### src/rtl/spi_xfer_ctrl_pkg.sv
`default_nettype none
// ============================================================================
// Module      : spi_xfer_ctrl_pkg
// Description : Shared sizing constants and FSM state encoding for the SPI
//               transfer controller and its SCLK generator.
// Revision    : 1.0 - initial release
// ============================================================================
package spi_xfer_ctrl_pkg;

    // Default width of the clock divider register
    localparam int SPI_DIVIDER_LEN = 16;
    // Default number of slave-select lines
    localparam int SPI_SS_NB       = 8;

    typedef enum logic [1:0] {
        SPI_ST_IDLE  = 2'd0,
        SPI_ST_SETUP = 2'd1,
        SPI_ST_SHIFT = 2'd2,
        SPI_ST_HOLD  = 2'd3
    } spi_state_t;

endpackage : spi_xfer_ctrl_pkg
`default_nettype wire

### src/rtl/spi_sclk_gen.sv
`default_nettype none
// ============================================================================
// Module      : spi_sclk_gen
// Description : Half-period down-counter, SCLK toggle flop and edge-strobe
//               decode for the SPI transfer controller.
// Revision    : 1.0 - initial release
//
// Ports
//   wb_clk, wb_reset_n : clock / asynchronous active-low reset
//   div_val            : half-period minus one, loaded into the counter
//   cnt_load           : load div_val (transfer start)
//   cnt_en             : counter decrements towards zero while set
//   shift_en           : SHIFT phase; enables strobes and auto-reload
//   stop               : suppress the next rising edge (transfer ending)
//   cnt_zero           : counter is zero
//   sclk               : SPI clock, idles low
//   cpol_1 / cpol_0    : one-cycle strobes preceding sclk rise / fall
// ============================================================================
module spi_sclk_gen
    import spi_xfer_ctrl_pkg::*;
#(
    parameter int DIV_W = SPI_DIVIDER_LEN
) (
    input  logic             wb_clk,
    input  logic             wb_reset_n,
    input  logic [DIV_W-1:0] div_val,
    input  logic             cnt_load,
    input  logic             cnt_en,
    input  logic             shift_en,
    input  logic             stop,
    output logic             cnt_zero,
    output logic             sclk,
    output logic             cpol_1,
    output logic             cpol_0
);

    logic [DIV_W-1:0] r_cnt;
    logic             r_sclk;

    assign cnt_zero = (r_cnt == '0);
    assign sclk     = r_sclk;

    // A strobe marks the last cycle of a half-period; the toggle lands on
    // the following cycle, so the strobe always precedes the sclk edge.
    assign cpol_1 = shift_en & cnt_zero & ~r_sclk & ~stop;
    assign cpol_0 = shift_en & cnt_zero &  r_sclk;

    always_ff @(posedge wb_clk or negedge wb_reset_n) begin
        if (!wb_reset_n) begin
            r_cnt <= '0;
        end else if (cnt_load || (shift_en && cnt_zero)) begin
            // Every SHIFT half-period boundary reloads, including the final
            // idle-low one that hands over to HOLD.
            r_cnt <= div_val;
        end else if (cnt_en && !cnt_zero) begin
            r_cnt <= r_cnt - DIV_W'(1);
        end
    end

    always_ff @(posedge wb_clk or negedge wb_reset_n) begin
        if (!wb_reset_n) begin
            r_sclk <= 1'b0;
        end else if (cpol_1) begin
            r_sclk <= 1'b1;
        end else if (cpol_0 || !shift_en) begin
            r_sclk <= 1'b0;
        end
    end

endmodule : spi_sclk_gen
`default_nettype wire

### src/rtl/spi_xfer_ctrl.sv
`default_nettype none
// ============================================================================
// Module      : spi_xfer_ctrl
// Description : SPI transfer sequencer. Accepts GO, drives tip to the shift
//               datapath, generates SCLK and edge strobes via spi_sclk_gen,
//               drives slave-select pads and the completion interrupt.
// Revision    : 1.0 - initial release
//
// Ports
//   wb_clk, wb_reset_n : clock / asynchronous active-low reset
//   go_set             : one-cycle GO request
//   divider            : half-period minus one, in wb_clk cycles
//   ss_sel             : slave-select register, active-high per line
//   ass                : automatic slave select enable
//   ie                 : interrupt enable
//   irq_clr            : one-cycle interrupt clear
//   last               : character counter is zero (from spi_shift)
//   tip                : transfer in progress
//   sclk               : SPI clock, idles low
//   cpol_1 / cpol_0    : strobes preceding sclk rise / fall
//   ss_pad_o           : slave-select pads, active-low
//   irq                : completion interrupt, level
// ============================================================================
module spi_xfer_ctrl
    import spi_xfer_ctrl_pkg::*;
#(
    parameter int DIV_W = SPI_DIVIDER_LEN,
    parameter int SS_NB = SPI_SS_NB
) (
    input  logic             wb_clk,
    input  logic             wb_reset_n,
    input  logic             go_set,
    input  logic [DIV_W-1:0] divider,
    input  logic [SS_NB-1:0] ss_sel,
    input  logic             ass,
    input  logic             ie,
    input  logic             irq_clr,
    input  logic             last,
    output logic             tip,
    output logic             sclk,
    output logic             cpol_1,
    output logic             cpol_0,
    output logic [SS_NB-1:0] ss_pad_o,
    output logic             irq
);

    spi_state_t       r_state;
    logic [DIV_W-1:0] r_div_q;
    logic             r_tip;
    logic             r_edge_seen;
    logic             r_irq;
    logic [SS_NB-1:0] r_ss;

    logic             w_go_acc;
    logic             w_cnt_zero;
    logic             w_sclk;
    logic             w_cpol_1;
    logic             w_cpol_0;
    logic             w_stop;
    logic             w_done;
    logic             w_tip_nxt;
    logic [DIV_W-1:0] w_div_sel;

    assign w_go_acc  = go_set && (r_state == SPI_ST_IDLE);
    // last may already read zero at start (len=0 means maximum length),
    // so it only counts once a rising edge has been issued.
    assign w_stop    = last && r_edge_seen;
    assign w_done    = (r_state == SPI_ST_HOLD) && w_cnt_zero;
    assign w_tip_nxt = (r_state == SPI_ST_IDLE) ? go_set : !w_done;
    // The start-of-transfer load takes the live register; reloads use the
    // value captured at GO so mid-transfer writes have no effect.
    assign w_div_sel = w_go_acc ? divider : r_div_q;

    spi_sclk_gen #(
        .DIV_W (DIV_W)
    ) u_sclk_gen (
        .wb_clk     (wb_clk),
        .wb_reset_n (wb_reset_n),
        .div_val    (w_div_sel),
        .cnt_load   (w_go_acc),
        .cnt_en     (r_state != SPI_ST_IDLE),
        .shift_en   (r_state == SPI_ST_SHIFT),
        .stop       (w_stop),
        .cnt_zero   (w_cnt_zero),
        .sclk       (w_sclk),
        .cpol_1     (w_cpol_1),
        .cpol_0     (w_cpol_0)
    );

    always_ff @(posedge wb_clk or negedge wb_reset_n) begin
        if (!wb_reset_n) begin
            r_state     <= SPI_ST_IDLE;
            r_div_q     <= '0;
            r_tip       <= 1'b0;
            r_edge_seen <= 1'b0;
        end else begin
            r_tip <= w_tip_nxt;
            unique case (r_state)
                SPI_ST_IDLE: begin
                    if (go_set) begin
                        r_div_q     <= divider;
                        r_edge_seen <= 1'b0;
                        r_state     <= SPI_ST_SETUP;
                    end
                end
                SPI_ST_SETUP: begin
                    if (w_cnt_zero) begin
                        r_state <= SPI_ST_SHIFT;
                    end
                end
                SPI_ST_SHIFT: begin
                    if (w_cpol_1) begin
                        r_edge_seen <= 1'b1;
                    end
                    // Leave only from an idle-low half-period boundary.
                    if (w_cnt_zero && !w_sclk && w_stop) begin
                        r_state <= SPI_ST_HOLD;
                    end
                end
                SPI_ST_HOLD: begin
                    if (w_cnt_zero) begin
                        r_state <= SPI_ST_IDLE;
                    end
                end
                default: r_state <= SPI_ST_IDLE;
            endcase
        end
    end

    // Set has priority over clear.
    always_ff @(posedge wb_clk or negedge wb_reset_n) begin
        if (!wb_reset_n) begin
            r_irq <= 1'b0;
        end else if (w_done && ie) begin
            r_irq <= 1'b1;
        end else if (irq_clr) begin
            r_irq <= 1'b0;
        end
    end

    // Uses next-cycle tip so the pads switch in the same cycle as tip.
    always_ff @(posedge wb_clk or negedge wb_reset_n) begin
        if (!wb_reset_n) begin
            r_ss <= {SS_NB{1'b1}};
        end else if (ass && !w_tip_nxt) begin
            r_ss <= {SS_NB{1'b1}};
        end else begin
            r_ss <= ~ss_sel;
        end
    end

    assign tip      = r_tip;
    assign sclk     = w_sclk;
    assign cpol_1   = w_cpol_1;
    assign cpol_0   = w_cpol_0;
    assign ss_pad_o = r_ss;
    assign irq      = r_irq;

endmodule : spi_xfer_ctrl
`default_nettype wire
### config.mk
export PLATFORM = asap7
export DESIGN_NAME = spi_xfer_ctrl
export DESIGN_NICKNAME = d
export VERILOG_FILES = /design/src/rtl/spi_xfer_ctrl_pkg.sv /design/src/rtl/spi_sclk_gen.sv /design/src/rtl/spi_xfer_ctrl.sv
export SDC_FILE = /design/constraint.sdc
export NUM_CORES = 1
export LEC_CHECK = 0
export BUFFER_PORTS_ARGS = -buffer_cell BUFx2_ASAP7_75t_R
export CORE_MARGIN = 1
export CORE_UTILIZATION = 55
export CORNER = TC
export CTS_CLUSTER_DIAMETER = 40
export DETAILED_ROUTE_END_ITERATION = 16
export HOLD_SLACK_MARGIN = 8.0
export PLACE_DENSITY = 0.76
export SKIP_CTS_REPAIR_TIMING = 1
export SLEW_MARGIN = 25
export SYNTH_ARGS = -nofsm -noshare
export SYNTH_HDL_FRONTEND = slang
export SYNTH_SLANG_ARGS = --single-unit
### constraint.sdc
# times in ps, capacitances in fF
create_clock -name wb_clk -period 1050 [get_ports wb_clk]
set_clock_uncertainty 10 [all_clocks]
set_input_delay 315 -clock wb_clk [delete_from_list [all_inputs] [get_ports wb_clk]]
set_output_delay 315 -clock wb_clk [all_outputs]
set_load 0.5 [all_outputs]
Word level (Yosys, flattened, before mapping)
Cells that the tools add are included.
{"block": "word_totals", "ff_bits": 46, "latch_bits": 0, "mem_bits_rw": 0, "romBits": 0, "inputBits": 31, "output_inout_bits": 13, "elab_cells": 67, "mem_count": 0}
{"block": "op_classes", "n_addsub": 1, "n_mul": 0, "div": 0, "magnitude_cmp": 0, "eq_ne": 8, "shifts": 0, "n_mux": 17, "n_bitwise": 7, "n_reduce_logical": 26}
{"cell": "16-bit 2-to-1 mux", "n": 3}
{"cell": "16-bit logical NOT", "n": 1}
{"cell": "16-bit by 1-bit subtractor with 16-bit output, second input constant", "n": 1}
{"cell": "2-bit nonzero test", "n": 5}
{"cell": "1-bit logical AND", "n": 9}
{"cell": "2-bit 2-to-1 mux", "n": 4}
{"cell": "8-bit 2-to-1 mux", "n": 1}
{"cell": "8-bit NOT", "n": 1}
{"cell": "2-bit case mux with 4 select lines", "n": 1}
{"cell": "1-bit 2-to-1 mux", "n": 7}
{"cell": "2-bit != test, second input constant", "n": 3}
{"cell": "1-bit logical NOT", "n": 5}
{"cell": "1-bit bitwise AND", "n": 4}
{"cell": "2-bit equality test, second input constant", "n": 2}
{"cell": "2-bit by 1-bit != test with 1-bit output, second input constant", "n": 2}
{"cell": "4-bit AND reduction", "n": 1}
{"cell": "3-bit AND reduction", "n": 1}
{"cell": "2-bit by 1-bit equality test with 1-bit output, second input constant", "n": 1}
{"cell": "2-bit logical NOT", "n": 1}
{"cell": "1-bit logical OR", "n": 2}
{"cell": "1-bit NOT", "n": 2}
{"cell": "1-bit case mux with 2 select lines", "n": 1}
{"cell": "2-bit AND reduction", "n": 1}

Logic depth before layout (Yosys ltp)
Gate-level depths: netlist (run 1).
{"block": "depth", "word_depth": 7, "mapped_depth": 8, "mapped_depth_nobuf": 5}

By module
From an unflattened synthesis (run 1), not the netlist that was laid out.
{"block": "hier_totals", "cells_unflattened": 239, "hier_area_um2": 37.194}
{"mod": "spi_sclk_gen", "instances": 1, "cells_each": 124, "area_per_inst_um2": 18.823, "seq_area_each_um2": 6.444}
{"mod": "spi_xfer_ctrl", "instances": 1, "cells_each": 115, "area_per_inst_um2": 18.371, "seq_area_each_um2": 10.993}

Least setup slack after synthesis (run 1)
No wires, ideal clock.
{"block": "synth_timing", "path_kind": "in2out", "start": "in last", "end": "out cpol_1", "t_arrival_ps": 360.4, "required_ps": 725.0, "setup_slack_ps": 364.6, "stages": 2, "path_buffers": 0, "path_cell_list": "NAND2x1 AND4x2"}
{"block": "synth_between", "elab_chain_cells": 3}
{"item": "start, declared", "line": "spi_xfer_ctrl.sv:38", "text": "input logic last,"}
{"item": "1-bit logical AND", "line": "spi_xfer_ctrl.sv:67", "text": "assign w_stop = last && r_edge_seen;"}
{"item": "1-bit NOT", "line": "spi_sclk_gen.sv:45", "text": "assign cpol_1 = shift_en & cnt_zero & ~r_sclk & ~stop;"}
{"item": "1-bit bitwise AND", "line": "spi_sclk_gen.sv:45"}
{"item": "end, declared", "line": "spi_xfer_ctrl.sv:41", "text": "output logic cpol_1,"}
Every way passes these cells.

Worst setup path in the final report (run 1)
Same ends and word-level chain as after synthesis.

==> results of run 1 <==
final timing paths:
check                               to  slack (ps)  cells after the start
setup / recovery                cpol_1         323                      4
hold / removal              r_div_q[8]          55                      2
setup reg to reg           ss_pad_o[1]         714                      5
hold reg to reg             r_div_q[8]          55                      2
max in group asynchronous  ss_pad_o[2]         647                      1
min in group asynchronous          irq         277                      1
per-stage QoR:
step / total power (W) / util (%)
2_1_floorplan: 0.0001261 / -
3_3_place_gp: 0.0001298 / 67.00
3_5_place_dp: 0.0001305 / 67.00
4_1_cts: 0.0001588 / 68.40
5_1_grt: 0.0001639 / 68.40
6_report: 0.0001582 / 68.40
worst max-delay path, stage by stage:
cell and delay [ps]:
BUFx2 17, NAND2x1 13, AND4x2 38, BUFx2 19
Yosys cell counts:
cell type and number:
AND2x2 17, AND2x4 1, AND3x1 14, AND3x4 1, AND4x1 2, AND4x2 7
AND5x1 3, AO21x1 21, AO21x2 2, AO221x1 6, AO32x1 2, AO33x2 1
BUFx12f 1, BUFx2 5, BUFx3 4, BUFx4f 2, BUFx6f 2, DFFASRHQNx1 46
INVx1 20, NAND2x1 16, NAND3x1 4, NOR2x1 20, NOR3x1 1, OA211x2 2
OA21x2 5, OAI21x1 2, OR2x2 2, OR3x1 3, OR4x1 1, TIEHIx1 1
XNOR2x2 8
logic make-up after synthesis:
family / Yosys count / share of synthesized area (%)
AND/OR/NAND/NOR: 92 / 25.99
flip-flops: 46 / 50.79
AO/OA/AOI/OAI: 41 / 12.44
buffers and inverters: 34 / 6.921
XOR/XNOR: 8 / 3.737
other: 1 / 0.1274
cell type report:
type	count	area, sq um	share of cell area, %
clock buffers	7	0.7436	1.837
clock inverters	1	0.08748	0.2161
inverters	20	0.8748	2.161
multi-input cells	141	14.48	35.76
flip-flops and latches	46	17.44	43.07
well taps	56	1.633	4.033
tie cells	46	2.012	4.969
repair buffers	44	3.222	7.958
registers in the layout, indices dropped and copies added, names as in the netlist:
register	flops
u_sclk_gen.sclk	1
r_div_q	16
ss_pad_o	8
tip	1
r_state	2
irq	1
u_sclk_gen.r_cnt	16
r_edge_seen	1
metal layers:
layer	vias to the layer above	global-route usage, %	routed length, um
M1	862	-	-
M2	1190	15.97	191
M3	124	13.89	269
M4	42	1.984	44
M5	0	3.790	35
M6	0	0	0
M7	-	0	0
power groups by stage:
stage	clock network (W)	logic (W)	registers (W)
after floorplan	0	0.0000489	0.0000772
final	0.0000292	0.0000508	0.0000782
after detailed placement	0	0.0000508	0.0000798
after CTS	0.0000297	0.0000509	0.0000783
after global placement	0	0.0000500	0.0000798
after global routing	0.0000308	0.0000537	0.0000793
==> flow_summary.toml, run 1 <==
[synth]
yosys_warnings = 1
netlist_area_sq_um = 34.34
ys_types = 31
synth_area_leaders = "DFFASRHQNx1, AO21x1, NOR2x1"
synth_top_area_share_pct = 50.79
synth_seq_cells = 46
synth_top_area_cell = "DFFASRHQNx1"
ys_seq_area_share_pct = 50.79
synth_cells = 222
syn_area_per_cell_sq_um = 0.1547

[placement]
place_congestion = 0.5353
hpwl_um = 389
place_ws_ps = 322.4
dp_cells = 353
io_buffers = 43
placed_cell_area_sq_um = 39.66

[drt]
drc_errors = 0
routed_wl_um = 540
drt-vias-per-instance = 6.144
drtAntennaViolNets = 0
post_drt_wl_per_cell_um = 1.496
first_pass_iters = 3
drt_first_iter_violations = 32
route.vias.total = 2218

[cts]
cts_tree = "built"
cts.sinks = 46
path_clk_slew_ps = 40
insertion_delay_ps = 56
cts-root-buf = "BUFx2"
cts_buffer_depth = 2
cts_made_buffers = 5
cts-htree-levels = 2

[power_and_ir_drop]
p_clk_share_pct = 18.5
powerDensity_nw_per_um2 = 3907
intPower_w = 0.0001077
p_leak_nw = 26.12
p_switching_w = 0.00005052
ir_drop_mv = 1.175
share_comb_of_total_power_pct = 32.1
p_sw_share_pct = 31.93
p_seq_share_pct = 49.4

[die]
die_width_um = 9.901
fp.dieH_um = 9.901
die_area_sq_um = 98.03
ios = 44
coreArea_sq_um = 59.19
placementRows = 28
start_util_pct = 58.00

[layout]
final_cell_mix = "BUFx2, DFFASRHQNx1, TIEHIx1"
diodes = 0
nFillCells = 327
area_growth_pct = 17.92
drive_above_1_share_pct = 32.13
nets = 335
postLayoutCellArea_sq_um = 40.49
final_common_cell = "BUFx2"
final_cells = 361

[timing]
timing.final.crit_period_ps = 727.4
whs_ps = 55.00
timing.final.crit_share_pct = 69.27
postLayoutSetupSlackWorst_ps = 322.6
hold_viol_final = 0
relSlewSlack_pct = 29.51
setup_viol = 0
fmax_mhz = 1375
rsz0062_at_grt = "false"
worstMarginPinSlew_ps = 225.6
maxSlewViolCount = 0
setup_tns_ps = 0

[job]
drv_cap = 0

[setup_path]
timing.setup.critical_path_class = "primary input to output port"
r2r-start = "u_sclk_gen.r_cnt[0]"
crit_required_ps = 725
startpoint = "last"
critPathLaunchType = "primary input"
endpoint_kind = "output port"
critPathArrivalTime_ps = 402
cp_max_fo = 2

[grt]
grt_max_degree = 47
globalRoute.totalOverflow = 0
grt_pass1_wl_um = 917
grt_pass1_vias = 2118
grt.total_usage_pct = 7.212

[hold_path]
worstHoldStart = "r_div_q[8]"
hp-class = "flip-flop to flip-flop"

[outcome]
status = "finished clean"
Note: power is estimated with default switching activity, not from simulation.
==> inputs of run 2 (changes only) <==
==> constraint.sdc (replaced) <==
# times in ps, capacitances in fF
create_clock -name wb_clk -period 730 [get_ports wb_clk]
set_clock_uncertainty 10 [all_clocks]
set_input_delay 219 -clock wb_clk [delete_from_list [all_inputs] [get_ports wb_clk]]
set_output_delay 219 -clock wb_clk [all_outputs]
set_load 0.5 [all_outputs]
==> flow_summary.toml, run 2 (synthesized netlist as in run 1, its figures left out) <==
[setup_path]
cp_max_fo = 11
critPathBufInv = 1
critPathArrivalTime_ps = 336
critPathLaunchType = "flip-flop"
crit_path_cell_trace = "AND4x1 > AND2x4 > AND3x4 > AND4x2 > BUFx2"
endpoint_kind = "output port"
cp_slowest_stage_delay_ps = 87
cp_top_family = "simple AND/OR/NAND/NOR gates"
crit_required_ps = 501
timing.setup.critical_path_class = "flip-flop to output port"
cp_slowest_cell = "DFFASRHQNx1"

[placement]
io_buffers = 43
hpwl_um = 390
dp_cells = 353
placed_cell_area_sq_um = 39.66
place_congestion = 0.5400

[grt]
grt_pass1_wl_um = 885
grt.total_usage_pct = 6.940
grt_pass1_vias = 2094
globalRoute.totalOverflow = 0
grt_max_degree = 47

[cts]
insertion_delay_ps = 55
path_clk_slew_ps = 38
cts.sinks = 46
cts-root-buf = "BUFx2"
cts-htree-levels = 2
cts_buffer_depth = 2
cts_made_buffers = 5
cts_tree = "built"

[job]
drv_cap = 0

[timing]
setup_tns_ps = 0
setup_viol = 0
worstMarginPinSlew_ps = 209.8
fmax_mhz = 1770
timing.final.crit_share_pct = 77.39
timing.final.crit_period_ps = 564.9
relSlewSlack_pct = 34.43
rsz0062_at_grt = "false"
maxSlewViolCount = 0
hold_viol_final = 0

[layout]
fin_util_pct = 68.37
postLayoutCellArea_sq_um = 40.47
nFillCells = 341
final_cell_mix = "BUFx2, DFFASRHQNx1, TIEHIx1"
multiInputGateArea_sq_um = 14.48
nets = 335
seqCellArea_sq_um = 17.44
area_growth_pct = 17.88
final_common_cell = "BUFx2"
final_cells = 361
diodes = 0
drive_above_1_share_pct = 32.13

[drt]
first_pass_iters = 2
drt-vias-per-instance = 6.086
drt_first_iter_violations = 44
drtAntennaViolNets = 0
post_drt_wl_per_cell_um = 1.476
routed_wl_um = 533
route.vias.total = 2197
drc_errors = 0

[die]
start_util_pct = 58.00
ios = 44
fp.dieH_um = 9.901
coreArea_sq_um = 59.19
die_area_sq_um = 98.03
placementRows = 28
die_width_um = 9.901

[power_and_ir_drop]
ir_drop_mv = 1.563
powerDensity_nw_per_um2 = 5610
p_leak_nw = 26.08
fin_total_pwr_w = 0.0002270

[outcome]
status = "finished clean"

[hold_path]
hp-class = "flip-flop to flip-flop"
## run 2: routing by layer
| metal | GRT usage, % | vias up | routed length (um) |
|---|---|---|---|
| M2 | 14.95 | 1186 | 201 |
| M1 | - | 862 | - |
| M6 | 0 | 0 | 0 |
| M4 | 2.274 | 35 | 41 |
| M3 | 13.67 | 114 | 255 |
| M5 | 3.316 | 0 | 34 |
| M7 | 0 | - | 0 |
## run 2: power breakdown
group | internal [W] | total, W | switching, W
combinational | 0.0000429 | 0.0000733 | 0.0000304
clock | 0.0000186 | 0.0000413 | 0.0000227
sequential | 0.0000940 | 0.000112 | 0.0000184
total | 0.000156 | 0.000227 | 0.0000715
## run 2: layout make-up
class                      count  share of cell area (%)
sequential                    46                   43.08
timing repair buffer          44                   7.961
tie                           46                   4.971
tap                           56                   4.035
inverter                      20                   2.161
multi-input combinational    141                   35.77
clock buffer                   8                   2.017
## run 2: per-stage QoR
stage          hold WS [ps]  worst slack [ps]
2_1_floorplan         55.81             236.6
3_3_place_gp          57.57             194.9
3_5_place_dp          57.74             192.1
4_1_cts               55.49             164.4
5_1_grt               57.11             150.5
6_report              55.40             165.1
## run 2: worst paths after layout
kind | slack, ps | start | end | cells past startpoint
worst min-delay path | 55 | r_div_q[8] | r_div_q[8] | 2
worst min register to register | 55 | r_div_q[8] | r_div_q[8] | 2
worst max register to register | 397 | u_sclk_gen.r_cnt[0] | ss_pad_o[6] | 5
min in group asynchronous | 189 | wb_reset_n | irq | 1
worst max-delay path | 165 | u_sclk_gen.r_cnt[0] | cpol_1 | 5
max in group asynchronous | 429 | wb_reset_n | ss_pad_o[2] | 1
## run 2: worst reg2reg max path: cells and delay by family, from the launching register on
kind	cells	stage delay, ps
simple gates	4	166
flops	1	87
compound gates	1	51
==> inputs of run 3 (changes only) <==
==> constraint.sdc (replaced) <==
# times in ps, capacitances in fF
create_clock -name wb_clk -period 590 [get_ports wb_clk]
set_clock_uncertainty 10 [all_clocks]
set_input_delay 177 -clock wb_clk [delete_from_list [all_inputs] [get_ports wb_clk]]
set_output_delay 177 -clock wb_clk [all_outputs]
set_load 0.5 [all_outputs]
==> flow_summary.toml, run 3 (synthesized netlist as in run 1, its figures left out) <==
[setup_path]
endpoint_kind = "output port"
cp_max_fo = 11
cp_slowest_stage_delay_ps = 88
critPathBufInv = 1
critPathArrivalTime_ps = 338
crit_path_cell_trace = "AND4x1 > AND2x4 > AND3x4 > AND4x2 > BUFx2"
critPathLaunchType = "flip-flop"
timing.setup.critical_path_class = "flip-flop to output port"
cp_top_family = "simple AND/OR/NAND/NOR gates"
crit_required_ps = 403
cp_slowest_cell = "DFFASRHQNx1"

[die]
fp.dieH_um = 9.901
die_width_um = 9.901
start_util_pct = 58.00
placementRows = 28
die_area_sq_um = 98.03
ios = 44
coreArea_sq_um = 59.19

[drt]
m2_length_um = 206
dr_wl_m3_um = 262
drt-vias-per-instance = 6.177
routed_wl_um = 546
dr_wl_m4_um = 43
first_pass_iters = 4
route.vias.total = 2230
drt_first_iter_violations = 78
post_drt_wl_per_cell_um = 1.512
drc_errors = 0
drtAntennaViolNets = 0

[cts]
cts_buffer_depth = 2
cts-htree-levels = 2
cts-root-buf = "BUFx2"
cts.sinks = 46
cts_tree = "built"
insertion_delay_ps = 56
path_clk_slew_ps = 41
cts_made_buffers = 5

[power_and_ir_drop]
p_leak_nw = 25.86
fin_total_pwr_w = 0.0002757
ir_drop_mv = 1.796
powerDensity_nw_per_um2 = 6835

[timing]
relSlewSlack_pct = 32.18
fmax_mhz = 1906
worstMarginPinSlew_ps = 217.0
maxSlewViolCount = 0
timing.final.crit_period_ps = 524.6
hold_viol_final = 0
timing.final.crit_share_pct = 88.92
setup_viol = 0
postLayoutSetupSlackWorst_ps = 65.38
setup_tns_ps = 0
rsz0062_at_grt = "false"

[placement]
io_buffers = 43
place_congestion = 0.5450
hpwl_um = 399.6
dp_cells = 353
place_ws_ps = 134.7

[layout]
final_cell_mix = "BUFx2, DFFASRHQNx1, TIEHIx1"
final_cells = 361
area_growth_pct = 17.49
diodes = 0
nets = 335
final_common_cell = "BUFx2"
drive_above_1_share_pct = 32.13

[grt]
grt.total_usage_pct = 7.053
grt_pass1_vias = 2083
globalRoute.totalOverflow = 0
grt_pass1_wl_um = 905
grt_max_degree = 47

[job]
drv_cap = 0

[hold_path]
hp-class = "flip-flop to flip-flop"

[outcome]
status = "finished clean"
-- run 3: changes by cell type in the layout (fill, tap and decap cells not counted), sizes merged --
| cell | change |
|---|---|
| INV | +2 |
| BUF | -2 |
-- run 3: metal layers --
metal	up-vias	share of wire [%]	GRT usage, %
M7	-	0	0
M3	120	48	13.26
M1	862	-	-
M6	0	0	0
M5	0	6.2	3.575
M4	40	7.9	2.191
M2	1208	38	15.87
-- run 3: worst paths after layout --
path	start	to	slack (ps)	cells after the start
worst min-delay path	r_div_q[8]	r_div_q[8]	55	2
worst max register to register	u_sclk_gen.r_cnt[0]	ss_pad_o[5]	255	5
min in group asynchronous	wb_reset_n	irq	142	1
worst max-delay path	u_sclk_gen.r_cnt[0]	cpol_1	65	5
max in group asynchronous	wb_reset_n	ss_pad_o[5]	331	1
worst min register to register	r_div_q[8]	r_div_q[8]	55	2
-- run 3: metrics by stage --
| stage | hold WS [ps] | util [%] | instance area (sq um) |
|---|---|---|---|
| global route | 57.99 | 68.15 | 40.34 |
| detailed placement | 57.13 | 67.00 | 39.66 |
| global placement | 57.86 | 67.00 | 39.66 |
| CTS | 54.63 | 68.15 | 40.34 |
| finish | 54.59 | 68.15 | 40.34 |
| floorplan | 55.81 | - | 36.30 |
-- run 3: tightest hold or removal path, delay by kind of cell (launching register included) --
family / cells / cell delay, ps
AND/OR/NAND/NOR: 1 / 10
flip-flops: 1 / 60
AO/OA/AOI/OAI: 1 / 17
-- run 3: report_power, final --
part           switching [W]  internal [W]  total [W]
clock              0.0000295     0.0000158  0.0000453
combinational      0.0000385     0.0000531  0.0000916
sequential         0.0000226      0.000116   0.000139
-- run 3: layout make-up --
type / count / area [sq um]
Clock inverter: 2 / 0.1458
Fill cell: 332 / 18.85
Tap cell: 56 / 1.633
Multi-Input combinational cell: 141 / 14.48
Sequential cell: 46 / 17.44
Tie cell: 46 / 2.012
Timing Repair Buffer: 44 / 3.222
Inverter: 20 / 0.8748
Clock buffer: 6 / 0.5395
